This run uses the IHP SG13G2 PDK with a modified .lib file. The gates' delay, capacitance and power values were changed, so the results differ from those of the original IHP SG13G2. The other PDK files (.lef, .gds, wire RC) are unchanged.

--- src/rtl/btn_debounce_pkg.sv ---
// lscc_btn_pkg: shared types and constants for the push-button input conditioner.
//   btn_state_e : per-channel debounce FSM states
//   TICK_HZ     : rate of the shared debounce tick (1 ms)
package lscc_btn_pkg;

    typedef enum logic [1:0] {
        IDLE,
        PRESS_WAIT,
        HELD,
        RELEASE_WAIT
    } btn_state_e;

    localparam int TICK_HZ = 1000;

endpackage

--- src/rtl/btn_debounce_channel.sv ---
// btn_channel: one button channel -- 2-flop synchroniser, debounce FSM, hold counter.
//   clk_i, rstn_i : clock, synchronous active-low reset
//   tick_i        : shared debounce tick, one cycle per ms
//   btn_i         : raw asynchronous board input
//   level_o       : debounced state, 1 = pressed
//   press_o       : one-cycle pulse on accepted press
//   release_o     : one-cycle pulse on accepted release
//   long_o        : one-cycle pulse once per press after LONG_PRESS_MS held ticks
module btn_channel
    import lscc_btn_pkg::*;
#(
    parameter logic BTN_POLARITY  = 1'b0,
    parameter int   DEBOUNCE_MS   = 10,
    parameter int   LONG_PRESS_MS = 1000
) (
    input  logic clk_i,
    input  logic rstn_i,
    input  logic tick_i,
    input  logic btn_i,
    output logic level_o,
    output logic press_o,
    output logic release_o,
    output logic long_o
);

    localparam int              HW    = $clog2(LONG_PRESS_MS + 1);
    localparam logic [7:0]      DLAST = 8'(DEBOUNCE_MS - 1);
    localparam logic [HW-1:0]   HMAX  = HW'(LONG_PRESS_MS);
    localparam logic [HW-1:0]   HLAST = HW'(LONG_PRESS_MS - 1);

    logic [1:0]    sync;
    logic          act;
    btn_state_e    state;
    logic [7:0]    dcnt;
    logic [HW-1:0] hcnt;
    logic          long_done;
    logic          long_hit;

    assign act      = (sync[1] == BTN_POLARITY);
    // hcnt is about to reach LONG_PRESS_MS on this tick
    assign long_hit = tick_i && (hcnt == HLAST) && !long_done;

    always_ff @(posedge clk_i) begin
        if (!rstn_i) begin
            sync      <= {2{~BTN_POLARITY}};
            state     <= IDLE;
            dcnt      <= '0;
            hcnt      <= '0;
            long_done <= 1'b0;
            level_o   <= 1'b0;
            press_o   <= 1'b0;
            release_o <= 1'b0;
            long_o    <= 1'b0;
        end else begin
            sync      <= {sync[0], btn_i};
            press_o   <= 1'b0;
            release_o <= 1'b0;
            long_o    <= 1'b0;
            case (state)
                IDLE: begin
                    if (act) begin
                        state <= PRESS_WAIT;
                        dcnt  <= '0;
                    end
                end
                PRESS_WAIT: begin
                    if (!act) begin
                        state <= IDLE;
                        dcnt  <= '0;
                    end else if (tick_i) begin
                        if (dcnt == DLAST) begin
                            state     <= HELD;
                            dcnt      <= '0;
                            level_o   <= 1'b1;
                            press_o   <= 1'b1;
                            hcnt      <= '0;
                            long_done <= 1'b0;
                        end else begin
                            dcnt <= dcnt + 8'd1;
                        end
                    end
                end
                HELD: begin
                    // The cycle in which act drops still counts as held time.
                    if (tick_i && hcnt != HMAX)
                        hcnt <= hcnt + 1'b1;
                    if (long_hit) begin
                        long_o    <= 1'b1;
                        long_done <= 1'b1;
                    end
                    if (!act) begin
                        state <= RELEASE_WAIT;
                        dcnt  <= '0;
                    end
                end
                RELEASE_WAIT: begin
                    // hcnt and long_done are kept so a glitch only pauses the hold timer.
                    if (act) begin
                        state <= HELD;
                    end else if (tick_i) begin
                        if (dcnt == DLAST) begin
                            state     <= IDLE;
                            dcnt      <= '0;
                            level_o   <= 1'b0;
                            release_o <= 1'b1;
                        end else begin
                            dcnt <= dcnt + 8'd1;
                        end
                    end
                end
                default: state <= IDLE;
            endcase
        end
    end

endmodule

--- src/rtl/btn_debounce.sv ---
// btn_debounce: multi-channel button conditioner with shared 1 ms tick.
//   clk_i, rstn_i : clock, synchronous active-low reset
//   btn_i         : raw asynchronous inputs, active level BTN_POLARITY
//   level_o       : debounced level per channel, 1 = pressed
//   press_o       : one-cycle press pulses
//   release_o     : one-cycle release pulses
//   long_o        : one-cycle long-press pulses
module btn_debounce
    import lscc_btn_pkg::*;
#(
    parameter int   CLK_IN_MHZ    = 125,
    parameter int   NUM_BTN       = 4,
    parameter logic BTN_POLARITY  = 1'b0,
    parameter int   DEBOUNCE_MS   = 10,
    parameter int   LONG_PRESS_MS = 1000
) (
    input  logic               clk_i,
    input  logic               rstn_i,
    input  logic [NUM_BTN-1:0] btn_i,
    output logic [NUM_BTN-1:0] level_o,
    output logic [NUM_BTN-1:0] press_o,
    output logic [NUM_BTN-1:0] release_o,
    output logic [NUM_BTN-1:0] long_o
);

    logic tick;

`ifdef SIM
    assign tick = 1'b1;
`else
    localparam int          DIV = CLK_IN_MHZ * (1_000_000 / TICK_HZ);
    localparam int          PW  = (DIV > 1) ? $clog2(DIV) : 1;
    localparam logic [PW-1:0] TC = PW'(DIV - 1);

    logic [PW-1:0] pcnt;

    assign tick = (pcnt == TC);

    always_ff @(posedge clk_i) begin
        if (!rstn_i)
            pcnt <= '0;
        else
            pcnt <= tick ? '0 : pcnt + 1'b1;
    end
`endif

    for (genvar i = 0; i < NUM_BTN; i++) begin : g_ch
        btn_channel #(
            .BTN_POLARITY  (BTN_POLARITY),
            .DEBOUNCE_MS   (DEBOUNCE_MS),
            .LONG_PRESS_MS (LONG_PRESS_MS)
        ) u_ch (
            .clk_i     (clk_i),
            .rstn_i    (rstn_i),
            .tick_i    (tick),
            .btn_i     (btn_i[i]),
            .level_o   (level_o[i]),
            .press_o   (press_o[i]),
            .release_o (release_o[i]),
            .long_o    (long_o[i])
        );
    end

endmodule

--- config.mk ---
export PLATFORM = ihp-sg13g2
export DESIGN_NAME = btn_debounce
export DESIGN_NICKNAME = d
export VERILOG_FILES = /design/src/rtl/btn_debounce_pkg.sv /design/src/rtl/btn_debounce_channel.sv /design/src/rtl/btn_debounce.sv
export SDC_FILE = /design/constraint.sdc
export NUM_CORES = 1
export LEC_CHECK = 0
export BUFFER_PORTS_ARGS = -buffer_cell sg13g2_buf_2
export CAP_MARGIN = 10
export CORE_ASPECT_RATIO = 0.9
export CORE_MARGIN = 20
export CORE_UTILIZATION = 30
export DETAILED_ROUTE_END_ITERATION = 12
export LIB_FILES = /design/modified/sg13g2_stdcell_typ_1p20V_25C.lib
export SKIP_CTS_REPAIR_TIMING = 1
export SKIP_LAST_GASP = 1
export SYNTH_ARGS = -nofsm -noshare
export SYNTH_HDL_FRONTEND = slang
export SYNTH_SLANG_ARGS = --single-unit
--- constraint.sdc ---
create_clock -name clk_i -period 2.15 [get_ports clk_i]
set_clock_uncertainty 0.1 [all_clocks]
set_input_delay 0.215 -clock clk_i [delete_from_list [all_inputs] [get_ports clk_i]]
set_output_delay 0.215 -clock clk_i [all_outputs]
set_load 0.01 [all_outputs]
--- ihp-sg13g2_excerpts/config.mk ---
# From ihp-sg13g2/config.mk (excerpt)
# The design's config.mk overrides what is set with ?=.
export DONT_USE_CELLS += \
sg13g2_lgcp_1 \
sg13g2_sighold \
sg13g2_slgcp_1 \
sg13g2_dfrbp_2
export MIN_ROUTING_LAYER    ?= Metal2
export MAX_ROUTING_LAYER    ?= Metal5
--- ihp-sg13g2_excerpts/tech.lef ---
# From ihp-sg13g2/lef/sg13g2_tech.lef (excerpt)
LAYER Metal1
  TYPE ROUTING ;
  DIRECTION HORIZONTAL ;
  PITCH 0.42 ;
  WIDTH 0.16 ;
END Metal1
LAYER Metal2
  TYPE ROUTING ;
  DIRECTION VERTICAL ;
  PITCH 0.48 ;
  WIDTH 0.20 ;
END Metal2
LAYER Metal3
  TYPE ROUTING ;
  DIRECTION HORIZONTAL ;
  PITCH 0.42 ;
  WIDTH 0.20 ;
END Metal3
LAYER Metal4
  TYPE ROUTING ;
  DIRECTION VERTICAL ;
  PITCH 0.48 ;
  WIDTH 0.20 ;
END Metal4
LAYER Metal5
  TYPE ROUTING ;
  DIRECTION HORIZONTAL ;
  PITCH 0.42 ;
  WIDTH 0.20 ;
END Metal5
# From ihp-sg13g2/lef/sg13g2_stdcell.lef (excerpt)
SITE CoreSite
  CLASS CORE ;
  SIZE 0.48 BY 3.78 ;
END CoreSite
--- ihp-sg13g2_excerpts/setRC.tcl ---
# From ihp-sg13g2/setRC.tcl (excerpt)
# kohm/um and pF/um, for estimates until the routed wires are extracted.
set_layer_rc -layer Metal2 -resistance 2.53519E-03 -capacitance 1.69121E-04
set_layer_rc -layer Metal3 -resistance 1.54329E-03 -capacitance 1.82832E-04
set_layer_rc -layer Metal4 -resistance 6.31424E-04 -capacitance 1.66454E-04
set_layer_rc -layer Metal5 -resistance 6.84051E-04 -capacitance 8.57431E-05
set_wire_rc -signal -resistance 2.07259E-03 -capacitance 1.73072E-04
set_wire_rc -clock -resistance 2.48603E-03 -capacitance 1.44812E-04
--- ihp-sg13g2_excerpts/modified/cells.lib ---
/* Modified .lib (not the original IHP SG13G2 values) */
/* An excerpt, not the whole library; the values are the modified ones that the flow read. Cells:
   for some kinds of gate, the type with the most total area after synthesis of the first run. Some
   cells of the worst setup path after layout of the first run are included. Delay tables are given
   for some arcs of that path, cut to the rows and columns near its slews and loads. Of an arc's
   conditions, only those that set its delay on the path are kept. The other tables are samples, cut
   to their first index points. Everything else is left out. */
/* /design/modified/sg13g2_stdcell_typ_1p20V_25C.lib (modified) */
library (sg13g2_stdcell_typ_1p20V_25C) {
  delay_model : table_lookup;
  capacitive_load_unit (1,pf);
  leakage_power_unit : "1pW";
  time_unit : "1ns";
  voltage_unit : "1V";
  nom_voltage : 1.2;
  power_lut_template (POWER_7x7ds1) {
    variable_1 : input_transition_time;
    variable_2 : total_output_net_capacitance;
  }
  lu_table_template (TIMING_DELAY_7x7ds1) {
    variable_1 : input_net_transition;
    variable_2 : total_output_net_capacitance;
  }
  power_lut_template (passive_POWER_7x1ds1) {
    variable_1 : input_transition_time;
  }
  cell (sg13g2_a21oi_1) {
    area : 9.072;
    cell_leakage_power : 109.898;
    pin (Y) {
      direction : "output";
      function : "!((A1*A2)+B1)";
      max_capacitance : 0.3;
      timing () {
        related_pin : "A1";
        timing_sense : negative_unate;
        timing_type : combinational;
        cell_rise (TIMING_DELAY_7x7ds1) {
          index_1 ("0.0186, 0.0966");
          index_2 ("0.001, 0.0234");
          values ( \
            "0.0389355, 0.148323", \
            "0.0602977, 0.175264" \
          );
        }
      }
    }
    pin (A1) {
      direction : "input";
      capacitance : 0.00325503;
    }
    pin (A2) {
      direction : "input";
      capacitance : 0.00329345;
    }
    pin (B1) {
      direction : "input";
      capacitance : 0.00310855;
    }
  }
  cell (sg13g2_and4_1) {
    area : 14.5152;
    cell_leakage_power : 89.6263;
    pin (X) {
      direction : "output";
      function : "(A*B*C*D)";
      max_capacitance : 0.3;
      timing () {
        related_pin : "A";
        timing_sense : positive_unate;
        timing_type : combinational;
        cell_rise (TIMING_DELAY_7x7ds1) {
          index_1 ("0.0186, 0.0966");
          index_2 ("0.001, 0.0234");
          values ( \
            "0.122886, 0.212382", \
            "0.155369, 0.245606" \
          );
        }
      }
    }
    pin (A) {
      direction : "input";
      capacitance : 0.00260675;
    }
    pin (B) {
      direction : "input";
      capacitance : 0.00274537;
    }
    pin (C) {
      direction : "input";
      capacitance : 0.00274031;
    }
    pin (D) {
      direction : "input";
      capacitance : 0.00274907;
    }
  }
  cell (sg13g2_buf_1) {
    area : 7.2576;
    cell_leakage_power : 58.468;
    pin (X) {
      direction : "output";
      function : "A";
      max_capacitance : 0.3;
      timing () {
        related_pin : "A";
        timing_sense : positive_unate;
        timing_type : combinational;
        cell_fall (TIMING_DELAY_7x7ds1) {
          index_1 ("0.0186, 0.0966, 0.174, 0.3294");
          index_2 ("0.001, 0.0234, 0.039, 0.0648");
          values ( \
            "0.0458475, 0.0938652, 0.124213, 0.174146", \
            "0.0743687, 0.123658, 0.154064, 0.204037", \
            "0.0917163, 0.142214, 0.172714, 0.22282", \
            "0.115471, 0.169292, 0.19971, 0.249872" \
          );
        }
      }
    }
    pin (A) {
      direction : "input";
      capacitance : 0.00296504;
    }
  }
  cell (sg13g2_dfrbpq_1) {
    area : 48.9888;
    cell_leakage_power : 316.52;
    pin (Q) {
      direction : "output";
      function : "IQ";
      max_capacitance : 0.3;
      timing () {
        related_pin : "CLK";
        timing_sense : non_unate;
        timing_type : rising_edge;
        cell_rise (TIMING_DELAY_7x7ds1) {
          index_1 ("0.0186, 0.0966");
          index_2 ("0.001, 0.0234, 0.039, 0.0648");
          values ( \
            "0.148496, 0.210478, 0.251628, 0.319905", \
            "0.184189, 0.246717, 0.287977, 0.355914" \
          );
        }
      }
    }
    pin (CLK) {
      direction : "input";
      capacitance : 0.00271429;
      internal_power () {
        rise_power (passive_POWER_7x1ds1) {
          index_1 ("0.0186, 0.0966, 0.174");
          values ( \
            "0.00762229, 0.00735574, 0.00737396" \
          );
        }
      }
    }
    pin (D) {
      direction : "input";
      capacitance : 0.00139123;
    }
    pin (RESET_B) {
      direction : "input";
      capacitance : 0.00498493;
    }
    ff (IQ,IQN) {
      clear : "RESET_B'";
      clocked_on : "CLK";
      next_state : "D";
    }
  }
  cell (sg13g2_inv_1) {
    area : 5.4432;
    cell_leakage_power : 45.3623;
    pin (Y) {
      direction : "output";
      function : "!(A)";
      max_capacitance : 0.3;
      timing () {
        related_pin : "A";
        timing_sense : negative_unate;
        timing_type : combinational;
        cell_rise (TIMING_DELAY_7x7ds1) {
          index_1 ("0.0186, 0.0966");
          index_2 ("0.001, 0.0234, 0.039");
          values ( \
            "0.0158348, 0.0653706, 0.0986655", \
            "0.0306717, 0.0980818, 0.132703" \
          );
        }
      }
    }
    pin (A) {
      direction : "input";
      capacitance : 0.00266673;
    }
  }
  cell (sg13g2_mux2_1) {
    area : 18.144;
    cell_leakage_power : 224.168;
    pin (X) {
      direction : "output";
      function : "(!S*A0)+(S*A1)";
      max_capacitance : 0.3;
      timing () {
        related_pin : "A0";
        timing_sense : positive_unate;
        timing_type : combinational;
        cell_rise (TIMING_DELAY_7x7ds1) {
          index_1 ("0.0186, 0.0966, 0.174");
          index_2 ("0.001, 0.0234, 0.039");
          values ( \
            "0.0824283, 0.156109, 0.202423", \
            "0.119481, 0.193509, 0.239924", \
            "0.144695, 0.219655, 0.266219" \
          );
        }
      }
    }
    pin (A0) {
      direction : "input";
      capacitance : 0.00314202;
    }
    pin (A1) {
      direction : "input";
      capacitance : 0.00325961;
    }
    pin (S) {
      direction : "input";
      capacitance : 0.00570685;
    }
  }
  cell (sg13g2_nand2_1) {
    area : 7.2576;
    cell_leakage_power : 67.4338;
    pin (Y) {
      direction : "output";
      function : "!(A*B)";
      max_capacitance : 0.3;
    }
    pin (A) {
      direction : "input";
      capacitance : 0.00328996;
    }
    pin (B) {
      direction : "input";
      capacitance : 0.00339506;
    }
  }
  cell (sg13g2_nand3_1) {
    area : 9.072;
    pin (Y) {
      direction : "output";
      function : "!(A*B*C)";
      max_capacitance : 0.3;
      timing () {
        related_pin : "A";
        timing_sense : negative_unate;
        timing_type : combinational;
        cell_fall (TIMING_DELAY_7x7ds1) {
          index_1 ("0.0186, 0.0966, 0.174");
          index_2 ("0.001, 0.0234");
          values ( \
            "0.0492012, 0.201872", \
            "0.0777511, 0.243131", \
            "0.0959092, 0.282608" \
          );
        }
      }
    }
    pin (A) {
      direction : "input";
      capacitance : 0.00328294;
    }
    pin (B) {
      direction : "input";
      capacitance : 0.00343082;
    }
    pin (C) {
      direction : "input";
      capacitance : 0.00339625;
    }
  }
  cell (sg13g2_nor2_1) {
    area : 7.2576;
    cell_leakage_power : 56.388;
    pin (Y) {
      direction : "output";
      function : "!(A+B)";
      max_capacitance : 0.3;
      timing () {
        related_pin : "B";
        timing_sense : negative_unate;
        timing_type : combinational;
        cell_rise (TIMING_DELAY_7x7ds1) {
          index_1 ("0.0186, 0.0966");
          index_2 ("0.001, 0.0234, 0.039");
          values ( \
            "0.0357981, 0.169563, 0.260557", \
            "0.0589015, 0.20522, 0.296315" \
          );
        }
      }
      internal_power () {
        related_pin : "B";
        rise_power (POWER_7x7ds1) {
          index_1 ("0.0186, 0.0966, 0.174");
          index_2 ("0.001, 0.0234, 0.039");
          values ( \
            "0.00178203, 0.00211535, 0.00211735", \
            "0.00171549, 0.00191327, 0.00194161", \
            "0.00183842, 0.00189563, 0.00191082" \
          );
        }
      }
    }
    pin (A) {
      direction : "input";
      capacitance : 0.00343597;
    }
    pin (B) {
      direction : "input";
      capacitance : 0.00329854;
    }
  }
  cell (sg13g2_o21ai_1) {
    area : 9.072;
    cell_leakage_power : 65.8528;
    pin (Y) {
      direction : "output";
      function : "!((A1+A2)*B1)";
      max_capacitance : 0.3;
      timing () {
        related_pin : "A1";
        timing_sense : negative_unate;
        timing_type : combinational;
        cell_rise (TIMING_DELAY_7x7ds1) {
          index_1 ("0.0186, 0.0966, 0.174");
          index_2 ("0.001, 0.0234, 0.039");
          values ( \
            "0.0681783, 0.2281, 0.337604", \
            "0.0972553, 0.261153, 0.370945", \
            "0.116162, 0.28944, 0.399635" \
          );
        }
      }
      internal_power () {
        related_pin : "B1";
        rise_power (POWER_7x7ds1) {
          index_1 ("0.0186, 0.0966, 0.174");
          index_2 ("0.001, 0.0234");
          values ( \
            "0.00115651, 0.00150723", \
            "0.00105178, 0.00134604", \
            "0.00115304, 0.00124726" \
          );
        }
      }
    }
    pin (A1) {
      direction : "input";
      capacitance : 0.00414701;
    }
    pin (A2) {
      direction : "input";
      capacitance : 0.00410894;
    }
    pin (B1) {
      direction : "input";
      capacitance : 0.00394784;
    }
  }
  cell (sg13g2_or2_1) {
    area : 9.072;
    cell_leakage_power : 104.554;
    pin (X) {
      direction : "output";
      function : "(A+B)";
      max_capacitance : 0.3;
    }
    pin (A) {
      direction : "input";
      capacitance : 0.00320937;
    }
    pin (B) {
      direction : "input";
      capacitance : 0.00298626;
    }
  }
  cell (sg13g2_or4_1) {
    area : 14.5152;
    pin (X) {
      direction : "output";
      function : "(A+B+C+D)";
      max_capacitance : 0.3;
      timing () {
        related_pin : "A";
        timing_sense : positive_unate;
        timing_type : combinational;
        cell_fall (TIMING_DELAY_7x7ds1) {
          index_1 ("0.0186, 0.0966");
          index_2 ("0.001, 0.0234, 0.039");
          values ( \
            "0.141607, 0.207702, 0.23891", \
            "0.161508, 0.227587, 0.259341" \
          );
        }
      }
    }
    pin (A) {
      direction : "input";
      capacitance : 0.00336421;
    }
    pin (B) {
      direction : "input";
      capacitance : 0.0032463;
    }
    pin (C) {
      direction : "input";
      capacitance : 0.00320371;
    }
    pin (D) {
      direction : "input";
      capacitance : 0.00309698;
    }
  }
  cell (sg13g2_tiehi) {
    area : 7.2576;
    cell_leakage_power : 30.1944;
    pin (L_HI) {
      direction : "output";
      function : "1";
    }
  }
  cell (sg13g2_xnor2_1) {
    area : 14.5152;
    cell_leakage_power : 122.703;
    pin (Y) {
      direction : "output";
      function : "!(A^B)";
      max_capacitance : 0.3;
    }
    pin (A) {
      direction : "input";
      capacitance : 0.00764563;
    }
    pin (B) {
      direction : "input";
      capacitance : 0.0069201;
    }
  }
  cell (sg13g2_xor2_1) {
    area : 14.5152;
    pin (X) {
      direction : "output";
      function : "(A^B)";
      max_capacitance : 0.3;
      timing () {
        related_pin : "B";
        timing_sense : positive_unate;
        timing_type : combinational;
        when : "!A";
        cell_fall (TIMING_DELAY_7x7ds1) {
          index_1 ("0.0966, 0.174, 0.3294");
          index_2 ("0.001, 0.0234");
          values ( \
            "0.102082, 0.158826", \
            "0.121424, 0.179596", \
            "0.148846, 0.209857" \
          );
        }
      }
    }
    pin (A) {
      direction : "input";
      capacitance : 0.00781357;
    }
    pin (B) {
      direction : "input";
      capacitance : 0.00698443;
    }
  }
}
(results with the modified .lib)
; ---- Use of the excerpt's cells after synthesis of the first run
[synth_cells_by_type]
columns = cell, n, area_um2
row1 = dfrbpq_1, 125, 6123.6
row2 = nor2_1, 106, 769.3
row3 = o21ai_1, 54, 489.9
row4 = nand2_1, 64, 464.5
row5 = nand3_1, 48, 435.5
row6 = buf_1, 59, 428.2
row7 = xnor2_1, 28, 406.4
row8 = xor2_1, 25, 362.9
row9 = a21oi_1, 37, 335.7
row10 = and4_1, 15, 217.7
row11 = inv_1, 34, 185.1
row12 = or2_1, 8, 72.6
row13 = or4_1, 4, 58.1
row14 = mux2_1, 3, 54.4
row15 = tiehi, 1, 7.3
row16 = types not in the excerpt (17), 219, 2278.3
row17 = all cells, 830, 12689.3

; ---- Cell delays on the worst setup path of the routed design of the first run
; Loads are pin plus wire capacitance. Wire resistance can move a delay away from a plain table lookup.
[layout_launch]
path_type = flip-flop to flip-flop
launch_clock_arrival_ns = 0.3543
[layout_arcs]
columns = cell, pins, edge_in_out, wire_delay_in_ns, in_slew_ns, load_pF, cell_delay_ns, t_out_ns
row1 = dfrbpq_1, CLK -> Q, rise -> rise, 0.0000, 0.0220, 0.0303, 0.2299, 0.5843
row2 = nand3_1, A -> Y, rise -> fall, 0.0003, 0.1219, 0.0113, 0.1626, 0.7472
row3 = buf_1, A -> X, fall -> fall, 0.0001, 0.1398, 0.0223, 0.1313, 0.8785
row4 = or4_1, A -> X, fall -> fall, 0.0003, 0.0685, 0.0309, 0.2352, 1.1140
row5 = buf_1, A -> X, fall -> fall, 0.0007, 0.0964, 0.0402, 0.1559, 1.2706
row6 = nor4_2, B -> Y, fall -> rise, 0.0003, 0.1126, 0.0317, 0.3239, 1.5948
row7 = nand4_1, D -> Y, rise -> fall, 0.0005, 0.3185, 0.0076, 0.2348, 1.8301
row8 = xor2_1, B -> X, fall -> fall, 0.0000, 0.1545, 0.0044, 0.1252, 1.9554
row9 = nor2_1, B -> Y, fall -> rise, 0.0000, 0.0621, 0.0034, 0.0637, 2.0191
[layout_capture]
t_arrival_ns = 2.0191
required_time_ns = 2.2770
setup_slack_ns = 0.2578

(results with the modified .lib)
==> impl_metrics.json, run 1 <==
{
  "reg2reg_setup_slack_ns": 0.26,
  "netSwitchingPower_w": 0.00110,
  "path_clk_slew_ns": 0.02,
  "wl_metal4_um": 496,
  "grt_pass1_wl_mm": 35.9,
  "relSlewSlack_pct": 83.0,
  "hold_class": "in2reg",
  "yosysMostFrequentCell": "dfrbpq_1",
  "synthTopCellsByCount": "dfrbpq_1 (125), nor2_1 (106), nand2_1 (64)",
  "syn_inst": 830,
  "synth_top_area_share_pct": 48.3,
  "synth_top_area_cell": "dfrbpq_1",
  "period_share_pct": 88.0,
  "fp.dieH_um": 235,
  "finalNetCount": 1022,
  "viasPerCell": 5.84,
  "r2r_end": "g_ch[0].u_ch.dcnt[5]",
  "whs_endpoint": "g_ch[2].u_ch.state[1]",
  "rsz0062_at_grt": "no",
  "hold_violations": 0,
  "io_pins": 22,
  "yosys_most_used_dff": "dfrbpq_1",
  "outcome": "complete, but fails checks",
  "power.density_nw_per_um2": 315,
  "taps": 0,
  "ant_nets": 0,
  "place.port_buffers": 21,
  "p_leak_nw": 890,
  "combPwrFrac_pct": 2.6,
  "rows": 50,
  "numCtsBuffers": 49,
  "crit_path_end_kind": "flop",
  "max_freq_ghz": 0.528,
  "worst-path-max-fanout": 8,
  "period_needed_ns": 1.89,
  "nFillCells": 2580,
  "top_usage_layer": "Metal2",
  "tns_ns": 0,
  "reg2reg_depth": 8,
  "yosysSeqAreaShare_pct": 48.3,
  "max-cap-violations": 0,
  "switching_share_pct": 22.9,
  "start_util_pct": 31.0,
  "worst_pin_slew_ns": 0.427,
  "coreArea_um2": 40900,
  "worst_ep_required_time_ns": 2.28,
  "setup-violations-final": 0,
  "antenna_cells": 0,
  "clock_latency_ns": 0.35,
  "intPower_w": 0.00371,
  "grt_max_degree": 17,
  "cts_root_buf": "buf_8",
  "hpwlAfterDp_mm": 16.6,
  "syn_to_final_growth_pct": 20.3,
  "drive_gt1_share_pct": 7.67,
  "ir_worst_vdd_mv": 6.42,
  "grtUsagemetal2_pct": 12.2,
  "crit_type": "reg2reg",
  "dp_slack_ns": 0.273,
  "critPathArrivalTime_ns": 2.02,
  "syn_avg_cell_area_um2": 15.3,
  "cts.sinks": 125,
  "drv_fanout": 1,
  "vias": 5944,
  "drtIter0Drc": 286,
  "dp.cells": 961,
  "reg2reg_from": "pcnt[0]",
  "wl_per_cell_um": 21.9,
  "hold_start": "rstn_i",
  "antenna_found_initial": 0,
  "pwr-share-clk_pct": 51.7,
  "synth-seq-cells": 125,
  "ys_top_cells_by_area": "dfrbpq_1 (48%), nor2_1 (6.1%), o21ai_1 (3.9%)",
  "synth_area_um2": 12700,
  "dr.pass1.iters": 5,
  "hold-path-cell-count": 4,
  "clockBufferDepth": 3,
  "cts_tree": "done",
  "routed_wl_mm": 22.3,
  "post-route-worst-setup-slack_ns": 0.258,
  "grt_usage_pct": 4.99,
  "grt_use_metal3_pct": 8.14,
  "wl_metal2_mm": 11.9,
  "htreeDepth": 5,
  "stdcell_count": 1017,
  "power_frac_seq_pct": 45.7,
  "yosysWarningCount": 1,
  "drc": 0,
  "violations": "max-fanout violations",
  "globalRoutemetal4Util_pct": 0.0290,
  "place_congestion": 0.458,
  "grt_overflow": 0,
  "finalMaxSlewViolations": 0,
  "grt_pass1_vias": 5949,
  "wl_metal3_mm": 9.84,
  "start_kind": "flop",
  "yosysUniqueCellTypes": 32,
  "die_area_um2": 60400,
  "dieWidth_um": 257
}
power groups by stage:
stage / combinational [W] / clock, W / sequential (W)
floorplan: 0.0000913 / 0 / 0.00221
global placement: 0.000116 / 0 / 0.00222
detailed placement: 0.000117 / 0 / 0.00222
CTS: 0.000117 / 0.00253 / 0.00220
global route: 0.000140 / 0.00265 / 0.00220
finish: 0.000123 / 0.00249 / 0.00220
per-stage QoR:
stage               hold slack, ns  instance area [um^2]  power [W]  utilization [%]
finish                      0.0996                 15300    0.00481             37.3
global route                 0.115                 15300    0.00500             37.3
detailed placement           0.158                 13700    0.00233             33.4
global placement             0.155                 13700    0.00233             33.4
CTS                        -0.0986                 15200    0.00485             37.2
floorplan                    0.152                 13600    0.00230                -
state kept, by name, summed over array words and instances (netlist names), 8 cells and up:
register         count
g_ch.u_ch.dcnt      32
pcnt                17
g_ch.u_ch.hcnt      40
g_ch.u_ch.state      8
g_ch.u_ch.sync       8
worst max path at each step:
stage	startpoint	to	slack, ns	depth (start not counted)
2_1_floorplan	pcnt[0]	g_ch[0].u_ch.hcnt[7]	0.59	8
6_report	pcnt[0]	g_ch[0].u_ch.dcnt[5]	0.26	8
4_1_cts	pcnt[0]	g_ch[0].u_ch.dcnt[5]	0.24	8
3_3_place_gp	pcnt[0]	g_ch[0].u_ch.dcnt[5]	0.32	8
3_5_place_dp	pcnt[0]	g_ch[0].u_ch.dcnt[5]	0.27	8
5_1_grt	pcnt[9]	g_ch[1].u_ch.dcnt[2]	0.1	8
logic make-up (layout without fill, tap and decap cells):
family / Yosys count / after routing / share of synthesized area (%)
flip-flops: 125 / 125 / 48.3
AO/OA/AOI/OAI: 121 / 121 / 9.29
multiplexers: 3 / 3 / 0.429
buffers and inverters: 95 / 158 / 4.98
other: 1 / 125 / 0.0572
XOR/XNOR: 53 / 53 / 6.06
AND/OR/NAND/NOR: 432 / 432 / 30.9
placed cells by master (no fill, tap or decap), types with 25 or more instances in the layout:
| cell type | instances |
|---|---|
| xor2_1 | 25 |
| inv_1 | 34 |
| nand2_1 | 64 |
| a21oi_1 | 37 |
| tiehi | 125 |
| o21ai_1 | 54 |
| dfrbpq_1 | 125 |
| nand2b_1 | 31 |
| buf_8 | 33 |
| nand3_1 | 48 |
| nand4_1 | 27 |
| nor3_1 | 43 |
| buf_1 | 47 |
| xnor2_1 | 28 |
| nor2_1 | 106 |
worst max-delay path: stages, from the launching register on:
cell and delay [ns]:
dfrbpq_1 0.23, nand3_1 0.16, buf_1 0.13, or4_1 0.24, buf_1 0.16, nor4_2 0.32
nand4_1 0.23, xor2_1 0.13, nor2_1 0.06
area by class of cell:
type                            instances  area (um^2)  area share (%)
Sequential cell                       125         6120            40.1
Tie cell                              125          907            5.94
Multi-Input combinational cell        609         5930            38.8
Clock buffer                           52         1530            9.99
Inverter                               34          185            1.21
Timing Repair Buffer                   72          602            3.94
metal layers:
metal   part of all wire (%)  up-vias
Metal5                  0.13        -
Metal4                   2.2        3
Metal3                    44      103
Metal2                    53     2647
Metal1                     -     3191
Power figures use the tool's default switching activity.
==> run 2, diff against run 1 <==
==> constraint.sdc (replaced) <==
create_clock -name clk_i -period 1.9 [get_ports clk_i]
set_clock_uncertainty 0.1 [all_clocks]
set_input_delay 0.19 -clock clk_i [delete_from_list [all_inputs] [get_ports clk_i]]
set_output_delay 0.19 -clock clk_i [all_outputs]
set_load 0.01 [all_outputs]
(results with the modified .lib)
==> run 2 against run 1 <==
The run still ends with max-fanout violations unresolved. Register-to-register slack got worse by 0.11 ns. Count of clock-buffer cells in the layout unchanged. Critical path type unchanged. Highest routed layer is now Metal4. Largest power group unchanged. Flip-flop and latch count is the same. Setup slack got worse by 0.11 ns. Global-route usage down 0.061 points. Clock power is 13% higher. Hold slack worse by 0.091 ns. Wire length decreased by 2.0%. Final cell count rose by 0.98%. First-iteration DRC count increased by 18%.
==> impl_metrics.json, run 2 (synthesized netlist as in run 1, its figures left out) <==
{
  "power.density_nw_per_um2": 354,
  "rows": 50,
  "place.port_buffers": 21,
  "crit_type": "reg2reg",
  "routed_wl_mm": 21.8,
  "worst_pin_slew_ns": 0.368,
  "taps": 0,
  "cts_root_buf": "buf_8",
  "hold_violations": 0,
  "cts_tree": "done",
  "syn_to_final_growth_pct": 20.9,
  "setup-violations-final": 0,
  "fp.dieH_um": 235,
  "critPathArrivalTime_ns": 1.90,
  "finalMaxSlewViolations": 0,
  "ant_nets": 0,
  "tns_ns": 0,
  "dieWidth_um": 257,
  "hpwlAfterDp_mm": 16.3,
  "hold_start": "rstn_i",
  "cts.sinks": 125,
  "coreArea_um2": 40900,
  "max_flop_register": "g_ch.u_ch.hcnt",
  "start_kind": "flop",
  "clock_latency_ns": 0.36,
  "grt_overflow": 0,
  "period_share_pct": 92.3,
  "grt_usage_pct": 4.93,
  "drtIter0Drc": 338,
  "drv_fanout": 1,
  "start_util_pct": 31.0,
  "worst_ep_required_time_ns": 2.04,
  "antenna_found_initial": 0,
  "numCtsBuffers": 49,
  "place_congestion": 0.456,
  "finalNetCount": 1032,
  "io_pins": 22,
  "outcome": "complete, but fails checks",
  "path_clk_slew_ns": 0.02,
  "cp-startpoint": "pcnt[13]",
  "rsz0062_at_grt": "no",
  "grt_max_degree": 17,
  "die_area_um2": 60400,
  "final_cell_mix": "dfrbpq_1 (125), tiehi (125), nor2_1 (106), nand2_1 (64), buf_1 (59)",
  "worst-path-max-fanout": 8,
  "drc": 0,
  "crit_path_end_kind": "flop",
  "dr.pass1.iters": 4,
  "ir_worst_vdd_mv": 3.97,
  "dp.cells": 971,
  "relSlewSlack_pct": 85.3,
  "htreeDepth": 5,
  "stdcell_count": 1027,
  "grt_pass1_vias": 6013,
  "reg2reg_from": "pcnt[13]",
  "drive_gt1_share_pct": 7.40,
  "hold_class": "in2reg",
  "antenna_cells": 0,
  "max-cap-violations": 0,
  "period_needed_ns": 1.75,
  "wl_per_cell_um": 21.3,
  "clockBufferDepth": 3,
  "viasPerCell": 5.78,
  "reg_top3": "g_ch.u_ch.hcnt (40), g_ch.u_ch.dcnt (32), pcnt (17)",
  "violations": "max-fanout violations",
  "vias": 5940,
  "largest_reg_flops": 40,
  "grt_pass1_wl_mm": 35.7,
  "p_leak_nw": 885,
  "utilization_pct": 37.5,
  "max_freq_ghz": 0.570
}
-- run 2: cell types whose count changed in the layout (fill, tap and decap cells not counted), sizes merged --
cell / previous run / this run
buf: 120 / 130
-- run 2: final timing paths --
| kind | to | slack (ns) | cells past startpoint |
|---|---|---|---|
| setup reg to reg | g_ch[3].u_ch.hcnt[8] | 0.15 | 8 |
| hold reg to reg | g_ch[0].u_ch.sync[1] | 0.17 | 1 |
| hold / removal | g_ch[2].u_ch.dcnt[1] | 0.008 | 3 |
| setup / recovery | g_ch[3].u_ch.hcnt[8] | 0.15 | 8 |
-- run 2: stage by stage --
stage	area (um^2)	hold slack, ns	setup WS (ns)	power, W
3_3_place_gp	13700	0.159	0.177	0.00264
3_5_place_dp	13700	0.159	0.122	0.00264
4_1_cts	15300	-0.132	0.134	0.00549
5_1_grt	15300	0.0137	0.00590	0.00568
2_1_floorplan	13600	0.152	0.341	0.00260
6_report	15300	0.00810	0.145	0.00544
-- run 2: final cells by class --
cell class	count	area [um^2]
sequential	125	6120
inverter	34	185
clock buffer	52	1530
tie	125	907
multi-input combinational	609	5930
timing repair buffer	82	671
fill	2618	25600
-- run 2: report_power, final --
part           internal, W  switching (W)  total [W]
Sequential         0.00247      0.0000169    0.00249
Combinational    0.0000392      0.0000989   0.000138
Clock              0.00168        0.00112    0.00281
Total              0.00420        0.00124    0.00544
-- run 2: critical path, cell delays in order (launching register included) --
cell and delay [ns]:
dfrbpq_1 0.23, nand3b_1 0.21, nor4_2 0.33, nand2_1 0.15
buf_1 0.18, buf_1 0.14, nor3_1 0.16, xnor2_1 0.11
nor2_1 0.05
-- run 2: per-layer routing --
metal   GRT usage [%]  vias to the layer above  routed length [um]
Metal1              -                     3204                   -
Metal2           11.8                     2618               11200
Metal3           8.22                      118                9930
Metal4         0.0942                        0                 661
Metal5              0                        -                   0
==> run 3, diff against run 2 <==
--- a/config.mk
+++ b/config.mk
@@ -11,7 +11,10 @@
 export CORE_MARGIN = 20
 export CORE_UTILIZATION = 30
 export DETAILED_ROUTE_END_ITERATION = 12
+export GPL_TIMING_DRIVEN = 0
+export HOLD_SLACK_MARGIN = 0.02
 export LIB_FILES = /design/modified/sg13g2_stdcell_typ_1p20V_25C.lib
+export MAX_ROUTING_LAYER = Metal4
 export SKIP_CTS_REPAIR_TIMING = 1
 export SKIP_LAST_GASP = 1
 export SYNTH_ARGS = -nofsm -noshare
(results with the modified .lib)
==> run 3 against run 2 <==
The flow finishes with violations (max-fanout violations, negative setup slack). Critical path depth increased by 1. Maximum frequency decreased by 8.5%. Via count increased by 4.1%. Register-to-register slack got worse by 0.16 ns. Final cell count increased by 3.8%. Critical path type unchanged.
==> impl_metrics.json, run 3 (synthesized netlist as in run 1, its figures left out) <==
{
  "outcome": "complete, but fails checks",
  "violations": "max-fanout violations, negative setup slack",
  "setup-violations-final": 3,
  "final_cell_mix": "dfrbpq_1 (125), tiehi (125), nor2_1 (106), buf_1 (91), nand2_1 (64)",
  "clock_latency_ns": 0.36,
  "rsz0062_at_grt": "yes",
  "path_clk_slew_ns": 0.02,
  "crit_family": "simple AND/OR/NAND/NOR gates",
  "crit_type": "reg2reg",
  "numCtsBuffers": 49,
  "fp.dieH_um": 235,
  "cp_slowest_cell": "nor3_1",
  "start_kind": "flop",
  "rows": 50,
  "whs_ns": 0.162,
  "io_pins": 22,
  "die_area_um2": 60400,
  "coreArea_um2": 40900,
  "wl_per_cell_um": 22.8,
  "max-cap-violations": 0,
  "grt_usage_pct": 7.50,
  "syn_to_final_growth_pct": 23.4,
  "vias": 6185,
  "cts_tree": "done",
  "dr.pass1.iters": 4,
  "clockBufferDepth": 3,
  "finalNetCount": 1071,
  "grt_pass1_wl_mm": 38.5,
  "p_total_w": 0.00545,
  "crit_cells": 9,
  "cts.sinks": 125,
  "start_util_pct": 31.0,
  "crit_path_end_kind": "flop",
  "hpwlAfterDp_mm": 17.9,
  "dieWidth_um": 257,
  "design_area_um2": 15700,
  "antenna_found_initial": 0,
  "stdcell_count": 1066,
  "p_leak_nw": 874,
  "worst-path-max-fanout": 8,
  "drc": 0,
  "drtIter0Drc": 321,
  "crit_chain": "nand3_1, buf_2, or4_1, buf_1, buf_1, nor3_1, nand3_1, xor2_1, nor2_1",
  "hold_class": "reg2reg",
  "place.port_buffers": 20,
  "finalMaxSlewViolations": 0,
  "period_share_pct": 101,
  "antenna_cells": 0,
  "routed_wl_mm": 24.3,
  "ir_worst_vdd_mv": 6.02,
  "post-route-worst-setup-slack_ns": -0.0186,
  "hold-path-cell-count": 1,
  "power.density_nw_per_um2": 348,
  "htreeDepth": 5,
  "worst_pin_slew_ns": 0.381,
  "grt_overflow": 0,
  "max_flop_register": "g_ch.u_ch.hcnt",
  "period_needed_ns": 1.92,
  "place_congestion": 0.568,
  "worst_ep_required_time_ns": 2.03,
  "grt_pass1_vias": 6228,
  "reg2reg_depth": 9,
  "ant_nets": 0,
  "cts_root_buf": "buf_8",
  "postPlaceCellArea_um2": 14000,
  "taps": 0,
  "largest_reg_flops": 40,
  "grt_max_degree": 17,
  "relSlewSlack_pct": 84.8,
  "reg_top3": "g_ch.u_ch.hcnt (40), g_ch.u_ch.dcnt (32), pcnt (17)",
  "critPathMaxStageDelay_ns": 0.36,
  "drv_fanout": 1,
  "drive_gt1_share_pct": 8.07,
  "dp.cells": 1003,
  "viasPerCell": 5.80,
  "cp_num_buf_inv": 3,
  "hold_violations": 0,
  "max_freq_ghz": 0.521,
  "critPathArrivalTime_ns": 2.05
}
## run 3: cell types whose count changed in the layout (fill, tap and decap cells not counted), sizes merged
cell and delta:
buf +39
## run 3: worst register-to-register path: stages, from the launching register on
cell      delay (ns)
dfrbpq_1        0.23
nand3_1         0.11
buf_2           0.13
or4_1           0.22
buf_1           0.11
buf_1           0.16
nor3_1          0.36
nand3_1         0.21
xor2_1          0.12
nor2_1          0.06
## run 3: layout make-up
type / count / area (um^2)
clock buffers: 52 / 1530
plain buffers: 61 / 450
fillers: 2628 / 25200
flip-flops and latches: 125 / 6120
multi-input cells: 609 / 5960
repair buffers: 60 / 517
tie cells: 125 / 907
inverters: 34 / 185
## run 3: metrics by stage
stage / setup TNS, ns / utilization (%) / setup slack, ns
2_1_floorplan: 0 / - / 0.341
5_1_grt: -0.421 / 38.3 / -0.138
4_1_cts: -5.01 / 37.9 / -0.254
3_3_place_gp: -2.01 / 33.7 / -0.222
3_5_place_dp: -4.25 / 34.2 / -0.216
6_report: -0.0390 / 38.3 / -0.0186
## run 3: per-layer routing
layer | routed length (um) | GRT usage [%]
Metal5 | 0 | -
Metal4 | 1030 | 0.427
Metal3 | 10800 | 8.83
Metal2 | 12500 | 12.9
## run 3: report_power, final
part           internal [W]  switching, W  total, W
clock network       0.00168       0.00112   0.00281
registers           0.00247     0.0000168   0.00249
logic             0.0000423      0.000113  0.000155
total               0.00420       0.00125   0.00545
## run 3: worst paths after layout
path	startpoint	endpoint	slack [ns]
setup / recovery	pcnt[0]	g_ch[3].u_ch.dcnt[2]	-0.02
hold reg to reg	g_ch[1].u_ch.sync[0]	g_ch[1].u_ch.sync[1]	0.16
setup reg to reg	pcnt[0]	g_ch[3].u_ch.dcnt[2]	-0.02
hold / removal	g_ch[1].u_ch.sync[0]	g_ch[1].u_ch.sync[1]	0.16
